===== config.mk =====
export PLATFORM = asap7
export DESIGN_NAME = stream_serializer
export DESIGN_NICKNAME = d
export VERILOG_FILES = /design/src/rtl/stream_serializer.sv
export SDC_FILE = /design/constraint.sdc
export NUM_CORES = 1
export LEC_CHECK = 0
export BUFFER_PORTS_ARGS = -buffer_cell BUFx2_ASAP7_75t_R
export CAP_MARGIN = 30
export CORE_MARGIN = 1.5
export CORE_UTILIZATION = 30
export CORNER = TC
export DETAILED_ROUTE_END_ITERATION = 8
export SLEW_MARGIN = 20
export SYNTH_ARGS = -nofsm -noshare
export SYNTH_HDL_FRONTEND = slang
export SYNTH_SLANG_ARGS = --single-unit

===== constraint.sdc =====
# times in ps, capacitances in fF
create_clock -name clk_i -period 290 [get_ports clk_i]
set_input_delay 58 -clock clk_i [delete_from_list [all_inputs] [get_ports clk_i]]
set_output_delay 58 -clock clk_i [all_outputs]
set_load 3 [all_outputs]

===== src/rtl/stream_serializer.sv =====
// Width-down serializer: accepts one OutWidth*Ratio word per handshake and
// emits it as Ratio beats of OutWidth bits, flagging the final beat with last_o.
module stream_serializer #(
  parameter int unsigned OutWidth = 8,
  parameter int unsigned Ratio    = 4,
  parameter bit          MsbFirst = 1'b0
) (
  input  logic                      clk_i,
  input  logic                      rst_ni,
  input  logic                      valid_i,
  output logic                      ready_o,
  input  logic [OutWidth*Ratio-1:0] data_i,
  output logic                      valid_o,
  input  logic                      ready_i,
  output logic [OutWidth-1:0]       data_o,
  output logic                      last_o
);

  localparam int unsigned InWidth = OutWidth * Ratio;
  localparam int unsigned CntW    = (Ratio > 1) ? $clog2(Ratio) : 1;
  localparam logic [CntW-1:0] LastIdx = CntW'(Ratio - 1);

  typedef enum logic {
    EMPTY       = 1'b0,
    SERIALIZING = 1'b1
  } state_e;

  state_e              r_state;
  logic [CntW-1:0]     r_cnt;
  logic [InWidth-1:0]  r_buf;

  logic                w_last;
  logic                w_in_hs;
  logic                w_out_hs;
  logic [CntW-1:0]     w_idx;
  logic [OutWidth-1:0] w_data;

  assign valid_o  = (r_state == SERIALIZING);
  assign w_last   = valid_o && (r_cnt == LastIdx);
  assign last_o   = w_last;
  // ready_i -> ready_o is combinational so a new word loads on the last beat.
  assign ready_o  = !valid_o || (w_last && ready_i);
  assign w_in_hs  = valid_i && ready_o;
  assign w_out_hs = valid_o && ready_i;
  assign w_idx    = MsbFirst ? (LastIdx - r_cnt) : r_cnt;

  // Slice select with constant part-selects; w_idx never exceeds Ratio-1.
  always_comb begin
    w_data = '0;
    for (int k = 0; k < int'(Ratio); k++) begin
      if (w_idx == CntW'(k)) begin
        w_data = r_buf[k*OutWidth +: OutWidth];
      end
    end
  end

  assign data_o = w_data;

  // Input handshake wins over the final output handshake.
  always_ff @(posedge clk_i or negedge rst_ni) begin
    if (!rst_ni) begin
      r_state <= EMPTY;
      r_cnt   <= '0;
      r_buf   <= '0;
    end else if (w_in_hs) begin
      r_state <= SERIALIZING;
      r_cnt   <= '0;
      r_buf   <= data_i;
    end else if (w_out_hs) begin
      if (w_last) begin
        r_state <= EMPTY;
        r_cnt   <= '0;
      end else begin
        r_cnt   <= r_cnt + CntW'(1);
      end
    end
  end

endmodule


==> impl_metrics.prom, run 1 <==
# TYPE chip_impl_metric gauge
chip_impl_metric{name="grt_overflow",unit=""} 0
chip_impl_metric{name="p_per_area",unit="nW/um^2"} 22500
chip_impl_info{name="worst-setup-path-type",value="flop to primary output"} 1
chip_impl_metric{name="finalWorstSetupSlack",unit="ps"} -21.8
chip_impl_metric{name="antenna_cells_inserted",unit=""} 0
chip_impl_metric{name="netlist_instances",unit=""} 205
chip_impl_metric{name="layout_worst_path_cycle_share",unit="%"} 108
chip_impl_metric{name="critPathMaxFanout",unit=""} 8
chip_impl_metric{name="flow.area_growth_from_synthesis",unit="%"} 28.7
chip_impl_metric{name="final_layout_size_suffix_gt1_share",unit="%"} 37.7
chip_impl_metric{name="clkSlewWorstSetupHoldPaths",unit="ps"} 36
chip_impl_info{name="r2r_start",value="r_cnt[0]"} 1
chip_impl_metric{name="cts.sink_count",unit=""} 35
chip_impl_info{name="failed_checks",value="negative setup slack"} 1
chip_impl_metric{name="synthDistinctLibCells",unit=""} 19
chip_impl_info{name="cts_root_buffer",value="BUFx2"} 1
chip_impl_metric{name="post-synth-top-area-fraction",unit="%"} 48.1
chip_impl_info{name="rsz0062_at_grt",value="true"} 1
chip_impl_metric{name="synth.yosys.seq_area_share",unit="%"} 48.1
chip_impl_metric{name="drc_errors",unit=""} 0
chip_impl_metric{name="design.core.area",unit="um^2"} 90.3
chip_impl_metric{name="worstMarginPinSlew",unit="ps"} 149
chip_impl_metric{name="nFillCells",unit=""} 494
chip_impl_metric{name="gp_congestion",unit=""} 0.533
chip_impl_metric{name="routedWlPerCell",unit="um"} 1.69
chip_impl_metric{name="worst-path-buf-inv",unit=""} 3
chip_impl_metric{name="fmaxAchievable",unit="MHz"} 3210
chip_impl_metric{name="initial_core_util",unit="%"} 30.5
chip_impl_metric{name="synth-warning-count",unit=""} 1
chip_impl_metric{name="max-vdd-ir-drop",unit="V"} 0.00437
chip_impl_metric{name="multi_input_comb_area",unit="um^2"} 11.2
chip_impl_metric{name="total_i_o_pin_count",unit=""} 47
chip_impl_metric{name="total_count_of_hold_check_failures_in_the_final_report",unit=""} 0
chip_impl_metric{name="first_pass_iters",unit=""} 4
chip_impl_metric{name="finClkSkew",unit="ps"} 5.40
chip_impl_metric{name="max-clock-path-buffers",unit=""} 2
chip_impl_metric{name="drt_iter0_markers",unit=""} 57
chip_impl_metric{name="h_tree_depth",unit=""} 2
chip_impl_metric{name="design.die.area",unit="um^2"} 158
chip_impl_metric{name="final_max_slew_viol_count",unit=""} 0
chip_impl_metric{name="count_of_maximum_capacitance_violations",unit=""} 0
chip_impl_metric{name="first_global_vias",unit=""} 1865
chip_impl_metric{name="wirelength",unit="um"} 608
chip_impl_metric{name="row_cnt",unit=""} 35
chip_impl_metric{name="die_width",unit="um"} 12.6
chip_impl_metric{name="cts_inserted_buffers",unit=""} 5
chip_impl_metric{name="io_buffer_count",unit=""} 46
chip_impl_metric{name="track_usage",unit="%"} 4.57
chip_impl_metric{name="design_area",unit="um^2"} 35.5
chip_impl_info{name="critical-path-top-delay-family",value="buffers and inverters"} 1
chip_impl_metric{name="avgViaCountPerCell",unit=""} 5.69
chip_impl_info{name="setup.worst_path.start_class",value="flop"} 1
chip_impl_metric{name="route.vias.total",unit=""} 2041
chip_impl_metric{name="postCtsHoldBufs",unit=""} 0
chip_impl_info{name="synthDominantAreaCellType",value="DFFASRHQNx1"} 1
chip_impl_info{name="outcome",value="complete, but fails checks"} 1
chip_impl_info{name="tritoncts",value="built"} 1
chip_impl_metric{name="dp.final_hpwl",unit="um"} 454
chip_impl_metric{name="worst-r2r-cell-count",unit=""} 8
chip_impl_metric{name="worst_slew_margin",unit="%"} 53.5
chip_impl_metric{name="cp_data_required_time",unit="ps"} 232
chip_impl_metric{name="postLayoutCoreUtil",unit="%"} 39.3
chip_impl_metric{name="detailed_place.area",unit="um^2"} 33.5
chip_impl_info{name="synth_area_leaders",value="DFFASRHQNx1, AND3x1, AO21x2"} 1
chip_impl_metric{name="register_area",unit="um^2"} 13.3
chip_impl_info{name="cp_cell_sequence",value="BUFx6f -> BUFx12f -> NAND2x1 -> OA211x2 -> AO21x1 -> BUFx3"} 1
chip_impl_info{name="slowest_cell_on_the_critical_path",value="DFFASRHQNx1"} 1
chip_impl_metric{name="layout.nets",unit=""} 324
chip_impl_metric{name="syn-mean-instance-area",unit="um^2"} 0.134
chip_impl_metric{name="synth_seq_cells",unit=""} 35
chip_impl_metric{name="layout_min_cycle_time",unit="ps"} 312
chip_impl_metric{name="antenna_violating_nets_post_route",unit=""} 0
chip_impl_info{name="worst_hold_path_type",value="primary input to async pin"} 1
chip_impl_info{name="worstReg2RegEnd",value="r_buf[13]"} 1
chip_impl_metric{name="critPathArrivalTime",unit="ps"} 254
chip_impl_metric{name="clk_latency",unit="ps"} 53
chip_impl_metric{name="setup_viol_count_final",unit=""} 9
chip_impl_metric{name="critical-path-max-stage-delay",unit="ps"} 64
chip_impl_metric{name="reg2reg_slack",unit="ps"} 9
chip_impl_metric{name="first_pass_grt_wire_length",unit="um"} 930
chip_impl_metric{name="netlist_area",unit="um^2"} 27.6
chip_impl_metric{name="dieHeight",unit="um"} 12.6
chip_impl_metric{name="leakagePower",unit="uW"} 0.0241
chip_impl_info{name="crit_path_end_kind",value="primary output"} 1
chip_impl_metric{name="pin_count_of_the_biggest_net_entering_global_routing",unit=""} 36
what timing repair did:
item / in CTS / in global routing
gates cloned: 0 / 4
resized for setup: 8 / 14
pin swaps: 0 / 1
endpoints found under the setup margin: 9 / 42
setup buffers: 1 / 1
flip-flops by register name, summed over array words and instances (netlist names):
signal / count
r_cnt: 2
valid_o: 1
r_buf: 32
worst register-to-register path: stages (launching register included):
cell         delay [ps]
DFFASRHQNx1          66
BUFx6f               26
BUFx6f               23
INVx2                12
AO31x2               23
BUFx3                32
BUFx6f               29
AND3x1               34
AO21x2               18
report_power, final:
group | internal, uW | leakage [uW] | total [uW] | switching [uW]
sequential | 226 | 0.00589 | 263 | 36.5
combinational | 238 | 0.0173 | 448 | 210
clock | 35.6 | 0.000853 | 87.0 | 51.3
per-stage QoR:
| step | setup WS (ps) | power [uW] | hold slack (ps) | setup TNS, ps | cells |
|---|---|---|---|---|---|
| 4_1_cts | -24.0 | 760 | 27.8 | -168 | 354 |
| 6_report | -21.8 | 798 | 24.6 | -161 | 359 |
| 3_3_place_gp | 25.7 | 659 | 70.1 | 0 | 345 |
| 2_1_floorplan | 46.9 | 595 | 36.8 | 0 | 239 |
| 5_1_grt | -31.0 | 831 | 26.3 | -253 | 359 |
| 3_5_place_dp | 22.1 | 662 | 70.0 | 0 | 345 |
cells in the final DEF (no fill, tap or decap), drive strengths merged:
| cell type | count |
|---|---|
| OA211 | 8 |
| INV | 40 |
| NAND2 | 11 |
| XNOR2 | 1 |
| AND3 | 33 |
| AO21 | 50 |
| OA21 | 1 |
| BUF | 63 |
| DFFASRHQN | 35 |
| NOR2 | 9 |
| OR3 | 2 |
| TIEHI | 35 |
| AO31 | 1 |
cell families after synthesis:
| family | share of synthesized area (%) |
|---|---|
| AOI/OAI and AO/OA | 22.0 |
| xor gates and xnor gates | 0.582 |
| buffers and inverters | 11.8 |
| DFF | 48.1 |
| other | 0.159 |
| and+or+nand+nor | 17.4 |
layout make-up:
class	instances	area share, %
Clock buffer	6	1.60
Clock inverter	2	0.493
Tap cell	70	5.76
Tie cell	35	4.32
Timing Repair Buffer	57	14.1
Sequential cell	35	37.4
Multi-Input combinational cell	116	31.6
Inverter	38	4.77
synthesized netlist by cell type (all sizes together):
cell,number
AO21,50
OR3,2
DFFASRHQN,35
OA21,1
NOR2,9
AND3,33
TIEHI,1
OA211,8
XNOR2,1
INV,38
BUF,16
AO31,1
NAND2,10
metal layers:
layer / up-vias / GRT usage [%] / routed length [um]
M7: - / 0 / 0
M6: 0 / 0 / 0
M5: 0 / 1.67 / 28
M4: 25 / 1.89 / 48
M3: 118 / 8.30 / 273
M2: 1103 / 10.7 / 258
M1: 795 / - / -
worst max-delay path by stage:
stage	from	end	slack, ps	depth (start not counted)
floorplan	r_cnt[0]	data_o[4]	47	5
global placement	r_cnt[0]	r_buf[12]	26	5
detailed placement	r_cnt[0]	r_buf[12]	22	5
CTS	r_cnt[0]	data_o[1]	-24	5
global route	r_cnt[0]	data_o[1]	-31	6
finish	r_cnt[0]	data_o[3]	-22	6
Note: power is estimated with default switching activity, not from simulation.
==> run 2, diff against run 1 <==
Settings changed: REMOVE_ABC_BUFFERS from default to 1.
==> run 2 against run 1 <==
The run still ends with negative setup slack unresolved; register-to-register slack improved by 7 ps; maximum frequency is 2.7% higher; design area shrank 1.6%; worst hold slack better by 1.2 ps; critical path type unchanged.
==> impl_metrics.prom, run 2 (synthesis results as in run 1) <==
# TYPE chip_impl_metric gauge
chip_impl_metric{name="route.m4.wl",unit="um"} 49
chip_impl_metric{name="final_layout_size_suffix_gt1_share",unit="%"} 36.8
chip_impl_metric{name="design.core.area",unit="um^2"} 90.3
chip_impl_info{name="cp_cell_sequence",value="BUFx10 -> NAND2x1 -> OA211x2 -> AO21x1 -> BUFx3"} 1
chip_impl_metric{name="first_pass_grt_wire_length",unit="um"} 911
chip_impl_metric{name="finClkSkew",unit="ps"} 3.75
chip_impl_metric{name="finalWorstSetupSlack",unit="ps"} -13.7
chip_impl_metric{name="routedWlPerCell",unit="um"} 1.64
chip_impl_metric{name="timing.critical_path.depth",unit=""} 5
chip_impl_metric{name="initial_core_util",unit="%"} 30.5
chip_impl_info{name="failed_checks",value="negative setup slack"} 1
chip_impl_metric{name="wl_m3",unit="um"} 259
chip_impl_metric{name="total_i_o_pin_count",unit=""} 47
chip_impl_info{name="setup.worst_path.end",value="data_o[5]"} 1
chip_impl_info{name="beginning_of_the_critical_path",value="r_cnt[0]"} 1
chip_impl_info{name="cts_root_buffer",value="BUFx2"} 1
chip_impl_info{name="critical-path-top-delay-family",value="flip-flops"} 1
chip_impl_metric{name="layout_worst_path_cycle_share",unit="%"} 105
chip_impl_metric{name="die_width",unit="um"} 12.6
chip_impl_metric{name="count_of_maximum_capacitance_violations",unit=""} 0
chip_impl_metric{name="row_cnt",unit=""} 35
chip_impl_metric{name="cts_inserted_buffers",unit=""} 5
chip_impl_metric{name="final_cell_count_no_fill",unit=""} 355
chip_impl_info{name="worst_hold_path_type",value="primary input to async pin"} 1
chip_impl_metric{name="worst_slew_margin",unit="%"} 51.1
chip_impl_metric{name="max_reg_flops",unit=""} 32
chip_impl_info{name="setup.worst_path.start_class",value="flop"} 1
chip_impl_metric{name="postCtsHoldBufs",unit=""} 0
chip_impl_info{name="layout_commonest_cell",value="BUFx2"} 1
chip_impl_metric{name="antenna_cells_inserted",unit=""} 0
chip_impl_metric{name="drt_iter0_markers",unit=""} 20
chip_impl_metric{name="setup_viol_count_final",unit=""} 9
chip_impl_metric{name="max-vdd-ir-drop",unit="V"} 0.00528
chip_impl_metric{name="p_per_area",unit="nW/um^2"} 22200
chip_impl_info{name="rsz0062_at_grt",value="true"} 1
chip_impl_metric{name="leakagePower",unit="uW"} 0.0233
chip_impl_metric{name="max-clock-path-buffers",unit=""} 2
chip_impl_metric{name="wirelength",unit="um"} 581
chip_impl_metric{name="design.die.area",unit="um^2"} 158
chip_impl_metric{name="grt_overflow",unit=""} 0
chip_impl_info{name="worst-setup-path-type",value="flop to primary output"} 1
chip_impl_metric{name="first_pass_iters",unit=""} 3
chip_impl_metric{name="fmaxAchievable",unit="MHz"} 3290
chip_impl_metric{name="multi_input_comb_area",unit="um^2"} 11.1
chip_impl_info{name="crit_path_end_kind",value="primary output"} 1
chip_impl_metric{name="avgViaCountPerCell",unit=""} 5.60
chip_impl_info{name="r2r_start",value="r_cnt[0]"} 1
chip_impl_info{name="final_cell_mix",value="BUFx2, INVx1, DFFASRHQNx1, TIEHIx1, AND3x1"} 1
chip_impl_metric{name="final_max_slew_viol_count",unit=""} 0
chip_impl_metric{name="antenna_violating_nets_post_route",unit=""} 0
chip_impl_metric{name="design_area",unit="um^2"} 34.9
chip_impl_metric{name="critPathMaxFanout",unit=""} 18
chip_impl_metric{name="io_buffer_count",unit=""} 46
chip_impl_metric{name="register_area",unit="um^2"} 13.3
chip_impl_metric{name="worst-path-buf-inv",unit=""} 2
chip_impl_metric{name="cp_data_required_time",unit="ps"} 232
chip_impl_metric{name="routedLengthm2",unit="um"} 235
chip_impl_metric{name="total_count_of_hold_check_failures_in_the_final_report",unit=""} 0
chip_impl_metric{name="clk_latency",unit="ps"} 50
chip_impl_metric{name="clkSlewWorstSetupHoldPaths",unit="ps"} 32
chip_impl_metric{name="critPathArrivalTime",unit="ps"} 246
chip_impl_metric{name="placed_cells",unit=""} 344
chip_impl_metric{name="worst-r2r-cell-count",unit=""} 6
chip_impl_metric{name="route.vias.total",unit=""} 1987
chip_impl_metric{name="detailed_place.area",unit="um^2"} 33.4
chip_impl_info{name="largest_register",value="r_buf"} 1
chip_impl_info{name="outcome",value="complete, but fails checks"} 1
chip_impl_metric{name="reg2reg_slack",unit="ps"} 16
chip_impl_metric{name="drc_errors",unit=""} 0
chip_impl_metric{name="dieHeight",unit="um"} 12.6
chip_impl_info{name="slowest_cell_on_the_critical_path",value="DFFASRHQNx1"} 1
chip_impl_info{name="worstReg2RegEnd",value="r_buf[3]"} 1
chip_impl_metric{name="flow.area_growth_from_synthesis",unit="%"} 26.7
chip_impl_metric{name="nFillCells",unit=""} 512
chip_impl_metric{name="first_global_vias",unit=""} 1880
chip_impl_metric{name="gp_congestion",unit=""} 0.501
chip_impl_metric{name="track_usage",unit="%"} 4.44
chip_impl_metric{name="cts.sink_count",unit=""} 35
chip_impl_metric{name="dp.final_hpwl",unit="um"} 407
chip_impl_metric{name="layout_min_cycle_time",unit="ps"} 304
chip_impl_info{name="tritoncts",value="built"} 1
chip_impl_metric{name="pin_count_of_the_biggest_net_entering_global_routing",unit=""} 36
chip_impl_metric{name="critical-path-max-stage-delay",unit="ps"} 67
chip_impl_metric{name="worstMarginPinSlew",unit="ps"} 157
chip_impl_metric{name="h_tree_depth",unit=""} 2
chip_impl_metric{name="layout.nets",unit=""} 321
==> run 2: cell types whose count changed in the layout (fill, tap and decap cells not counted) <==
| cell | before | now |
|---|---|---|
| BUFx12f | 2 | 0 |
| BUFx10 | 1 | 2 |
| BUFx3 | 16 | 15 |
| BUFx8 | 0 | 1 |
| INVx3 | 1 | 0 |
| INVx5 | 1 | 0 |
| NAND2x2 | 3 | 2 |
==> run 2: worst min path at each step <==
stage	to	slack, ps	depth (start not counted)
after global routing	r_buf[3]	29	1
after floorplan	r_buf[0]	37	0
after CTS	r_buf[28]	30	1
final	r_buf[12]	26	1
after detailed placement	r_buf[6]	71	2
after global placement	r_buf[7]	70	2
==> run 2: metrics by stage <==
step                      setup TNS [ps]  hold slack, ps  total power, uW  setup WS, ps  utilization, %
after floorplan                    -3241            36.8              564         -93.6               -
after global placement                 0            70.0              652          33.7            36.9
after detailed placement               0            70.5              656          30.2            36.9
after CTS                           -109            29.6              762         -14.3            38.1
after global routing                -201            29.2              809         -23.4            38.6
final                               -104            25.8              776         -13.7            38.6
==> run 2: worst register-to-register path, stage by stage, from the launching register on <==
cell and delay, ps:
DFFASRHQNx1 67, BUFx3 25, BUFx6f 23, INVx2 12, AO31x2 28, NAND2x2 58, AO21x2 47
==> run 2: cell type report <==
| type | count | share of cell area (%) |
|---|---|---|
| clock buffers | 7 | 2.13 |
| flip-flops and latches | 35 | 38.0 |
| well taps | 70 | 5.85 |
| multi-input cells | 115 | 31.7 |
| inverters | 38 | 4.85 |
| tie cells | 35 | 4.39 |
| repair buffers | 55 | 13.1 |
==> run 2: metal layers <==
metal	share of wire [%]	track usage (%)	up-vias
M1	-	-	787
M2	40	9.69	1071
M3	45	8.10	101
M4	8.4	2.04	28
M5	6.2	2.10	0
M6	0	0	0
M7	0	0	-
==> run 2: where the power goes <==
group | switching, uW | internal [uW]
clock | 44.8 | 43.5
combinational | 202 | 224
sequential | 35.2 | 226
total | 282 | 494
==> run 2: repair_timing <==
| action | in CTS | in global routing |
|---|---|---|
| setup buffers | 0 | 2 |
| pin swaps | 0 | 0 |
| endpoints found under the setup margin | 9 | 10 |
| cloned | 1 | 1 |
| gates resized for setup | 12 | 8 |
==> run 3, diff against run 2 <==
Settings changed: CORE_ASPECT_RATIO from default to 1.1.
==> run 3 against run 2 <==
The run still ends with negative setup slack unresolved; critical path type unchanged; sequential cell count stayed put; global-route usage is 0.066 points higher; register-to-register slack worse by 2 ps; worst setup slack worse by 4.1 ps; wire length is 0.17% higher; via count stayed put; utilization is 1.0 points higher; highest routed layer unchanged; maximum frequency is 1.3% lower; sequential share of layout area is 0.28 points lower; first-iteration DRC count grew to 3.0 times the previous value; critical path depth is 1 higher; design area is 0.75% higher.
==> impl_metrics.prom, run 3 (synthesis results as in run 1) <==
# TYPE chip_impl_metric gauge
chip_impl_info{name="final_cell_mix",value="BUFx2, INVx1, DFFASRHQNx1, TIEHIx1, AND3x1"} 1
chip_impl_info{name="worst-setup-path-type",value="flop to primary output"} 1
chip_impl_metric{name="count_of_maximum_capacitance_violations",unit=""} 0
chip_impl_info{name="outcome",value="complete, but fails checks"} 1
chip_impl_metric{name="track_usage",unit="%"} 4.51
chip_impl_info{name="worst_hold_path_type",value="primary input to async pin"} 1
chip_impl_info{name="worstReg2RegEnd",value="r_buf[26]"} 1
chip_impl_metric{name="critPathArrivalTime",unit="ps"} 250
chip_impl_metric{name="nFillCells",unit=""} 487
chip_impl_metric{name="wirelength",unit="um"} 582
chip_impl_metric{name="max-vdd-ir-drop",unit="V"} 0.00394
chip_impl_info{name="setup.worst_path.start_class",value="flop"} 1
chip_impl_metric{name="initial_core_util",unit="%"} 31.1
chip_impl_metric{name="io_buffer_count",unit=""} 46
chip_impl_metric{name="final_cell_count_no_fill",unit=""} 363
chip_impl_metric{name="finClkSkew",unit="ps"} 4.27
chip_impl_metric{name="dp.final_hpwl",unit="um"} 411
chip_impl_metric{name="drt_iter0_markers",unit=""} 60
chip_impl_metric{name="worstMarginPinSlew",unit="ps"} 155
chip_impl_metric{name="gp_congestion",unit=""} 0.501
chip_impl_info{name="largest_register",value="r_buf"} 1
chip_impl_metric{name="first_global_vias",unit=""} 1821
chip_impl_info{name="r2r_start",value="r_cnt[0]"} 1
chip_impl_metric{name="routedWlPerCell",unit="um"} 1.60
chip_impl_metric{name="layout.nets",unit=""} 326
chip_impl_metric{name="register_area",unit="um^2"} 13.3
chip_impl_metric{name="cts_inserted_buffers",unit=""} 5
chip_impl_metric{name="clkSlewWorstSetupHoldPaths",unit="ps"} 31
chip_impl_metric{name="drc_errors",unit=""} 0
chip_impl_metric{name="total_i_o_pin_count",unit=""} 47
chip_impl_info{name="crit_path_end_kind",value="primary output"} 1
chip_impl_info{name="layout_commonest_cell",value="BUFx2"} 1
chip_impl_metric{name="total_count_of_hold_check_failures_in_the_final_report",unit=""} 0
chip_impl_metric{name="route.vias.total",unit=""} 1987
chip_impl_info{name="tritoncts",value="built"} 1
chip_impl_metric{name="clk_latency",unit="ps"} 52
chip_impl_metric{name="cp_data_required_time",unit="ps"} 232
chip_impl_metric{name="die_width",unit="um"} 12.1
chip_impl_metric{name="setup_viol_count_final",unit=""} 9
chip_impl_metric{name="worst_slew_margin",unit="%"} 51.5
chip_impl_metric{name="layout_worst_path_cycle_share",unit="%"} 106
chip_impl_metric{name="leakagePower",unit="uW"} 0.0234
chip_impl_metric{name="finalWorstSetupSlack",unit="ps"} -17.8
chip_impl_info{name="failed_checks",value="negative setup slack"} 1
chip_impl_metric{name="h_tree_depth",unit=""} 2
chip_impl_metric{name="first_pass_grt_wire_length",unit="um"} 897
chip_impl_metric{name="route.m4.wl",unit="um"} 65
chip_impl_info{name="rsz0062_at_grt",value="true"} 1
chip_impl_metric{name="critPathMaxFanout",unit=""} 7
chip_impl_metric{name="fmaxAchievable",unit="MHz"} 3250
chip_impl_metric{name="max_reg_flops",unit=""} 32
chip_impl_metric{name="worst-r2r-cell-count",unit=""} 7
chip_impl_metric{name="placed_cells",unit=""} 347
chip_impl_metric{name="antenna_violating_nets_post_route",unit=""} 0
chip_impl_metric{name="reg2reg_slack",unit="ps"} 14
chip_impl_metric{name="design.core.area",unit="um^2"} 88.7
chip_impl_metric{name="first_pass_iters",unit=""} 3
chip_impl_metric{name="cts.sink_count",unit=""} 35
chip_impl_metric{name="p_per_area",unit="nW/um^2"} 22100
chip_impl_metric{name="multi_input_comb_area",unit="um^2"} 11.0
chip_impl_metric{name="final_max_slew_viol_count",unit=""} 0
chip_impl_metric{name="design_area",unit="um^2"} 35.2
chip_impl_metric{name="routedLengthm2",unit="um"} 232
chip_impl_metric{name="avgViaCountPerCell",unit=""} 5.47
chip_impl_metric{name="detailed_place.area",unit="um^2"} 33.5
chip_impl_metric{name="dieHeight",unit="um"} 13.1
chip_impl_metric{name="flow.area_growth_from_synthesis",unit="%"} 27.6
chip_impl_metric{name="grt_overflow",unit=""} 0
chip_impl_metric{name="max-clock-path-buffers",unit=""} 2
chip_impl_metric{name="layout_min_cycle_time",unit="ps"} 308
chip_impl_metric{name="design.die.area",unit="um^2"} 158
chip_impl_metric{name="row_cnt",unit=""} 36
chip_impl_metric{name="wl_m3",unit="um"} 246
chip_impl_info{name="cts_root_buffer",value="BUFx2"} 1
chip_impl_metric{name="antenna_cells_inserted",unit=""} 0
chip_impl_metric{name="pin_count_of_the_biggest_net_entering_global_routing",unit=""} 36
chip_impl_metric{name="final_layout_size_suffix_gt1_share",unit="%"} 37.8
## run 3: critical path, cell delays in order (launching register included)
cell         delay, ps
DFFASRHQNx1         63
BUFx6f              23
BUFx6f              21
NAND2x1              9
OA211x2             35
AO21x1              24
BUFx3               21
## run 3: area by class of cell
class	instances	share of cell area, %
inverter	38	4.81
sequential	35	37.7
timing repair buffer	60	13.8
multi-input combinational	115	31.3
clock buffer	8	2.03
tap	72	5.97
tie	35	4.35
## run 3: metal layers
layer	vias up	part of all wire [%]	GRT usage [%]
M7	-	0	0
M6	0	0	0
M5	0	6.4	2.47
M4	32	11	1.82
M3	122	42	7.87
M2	1035	40	10.2
M1	798	-	-
## run 3: metrics by stage
stage | setup WS [ps] | power, uW | util [%] | TNS, ps | hold WS (ps)
after detailed placement | 22.0 | 656 | 37.7 | 0 | 70.3
after global routing | -27.0 | 813 | 39.6 | -227 | 27.7
after floorplan | -93.6 | 564 | - | -3241 | 36.8
final | -17.8 | 777 | 39.6 | -129 | 27.5
after CTS | -26.6 | 763 | 39.1 | -186 | 29.1
after global placement | 25.5 | 653 | 37.7 | 0 | 69.8
## run 3: report_power, final
group          internal, uW  switching [uW]
sequential              226            33.8
combinational           229             203
clock                  38.6            45.1
## run 3: how the worst max path moves through the flow
| stage | to | from | slack (ps) | depth (start not counted) |
|---|---|---|---|---|
| floorplan | r_buf[0] | r_cnt[0] | -94 | 4 |
| global route | data_o[5] | r_cnt[0] | -27 | 6 |
| finish | data_o[6] | r_cnt[0] | -18 | 6 |
| global placement | data_o[4] | r_cnt[0] | 25 | 5 |
| CTS | data_o[4] | r_cnt[0] | -27 | 5 |
| detailed placement | data_o[4] | r_cnt[0] | 22 | 5 |
## run 3: timing repair
action | in CTS | in global routing
pin swaps | 0 | 0
setup buffers | 3 | 2
resized for setup | 13 | 3
setup endpoints to repair | 10 | 9
hold buffers | 0 | 0
cloned | 0 | 3
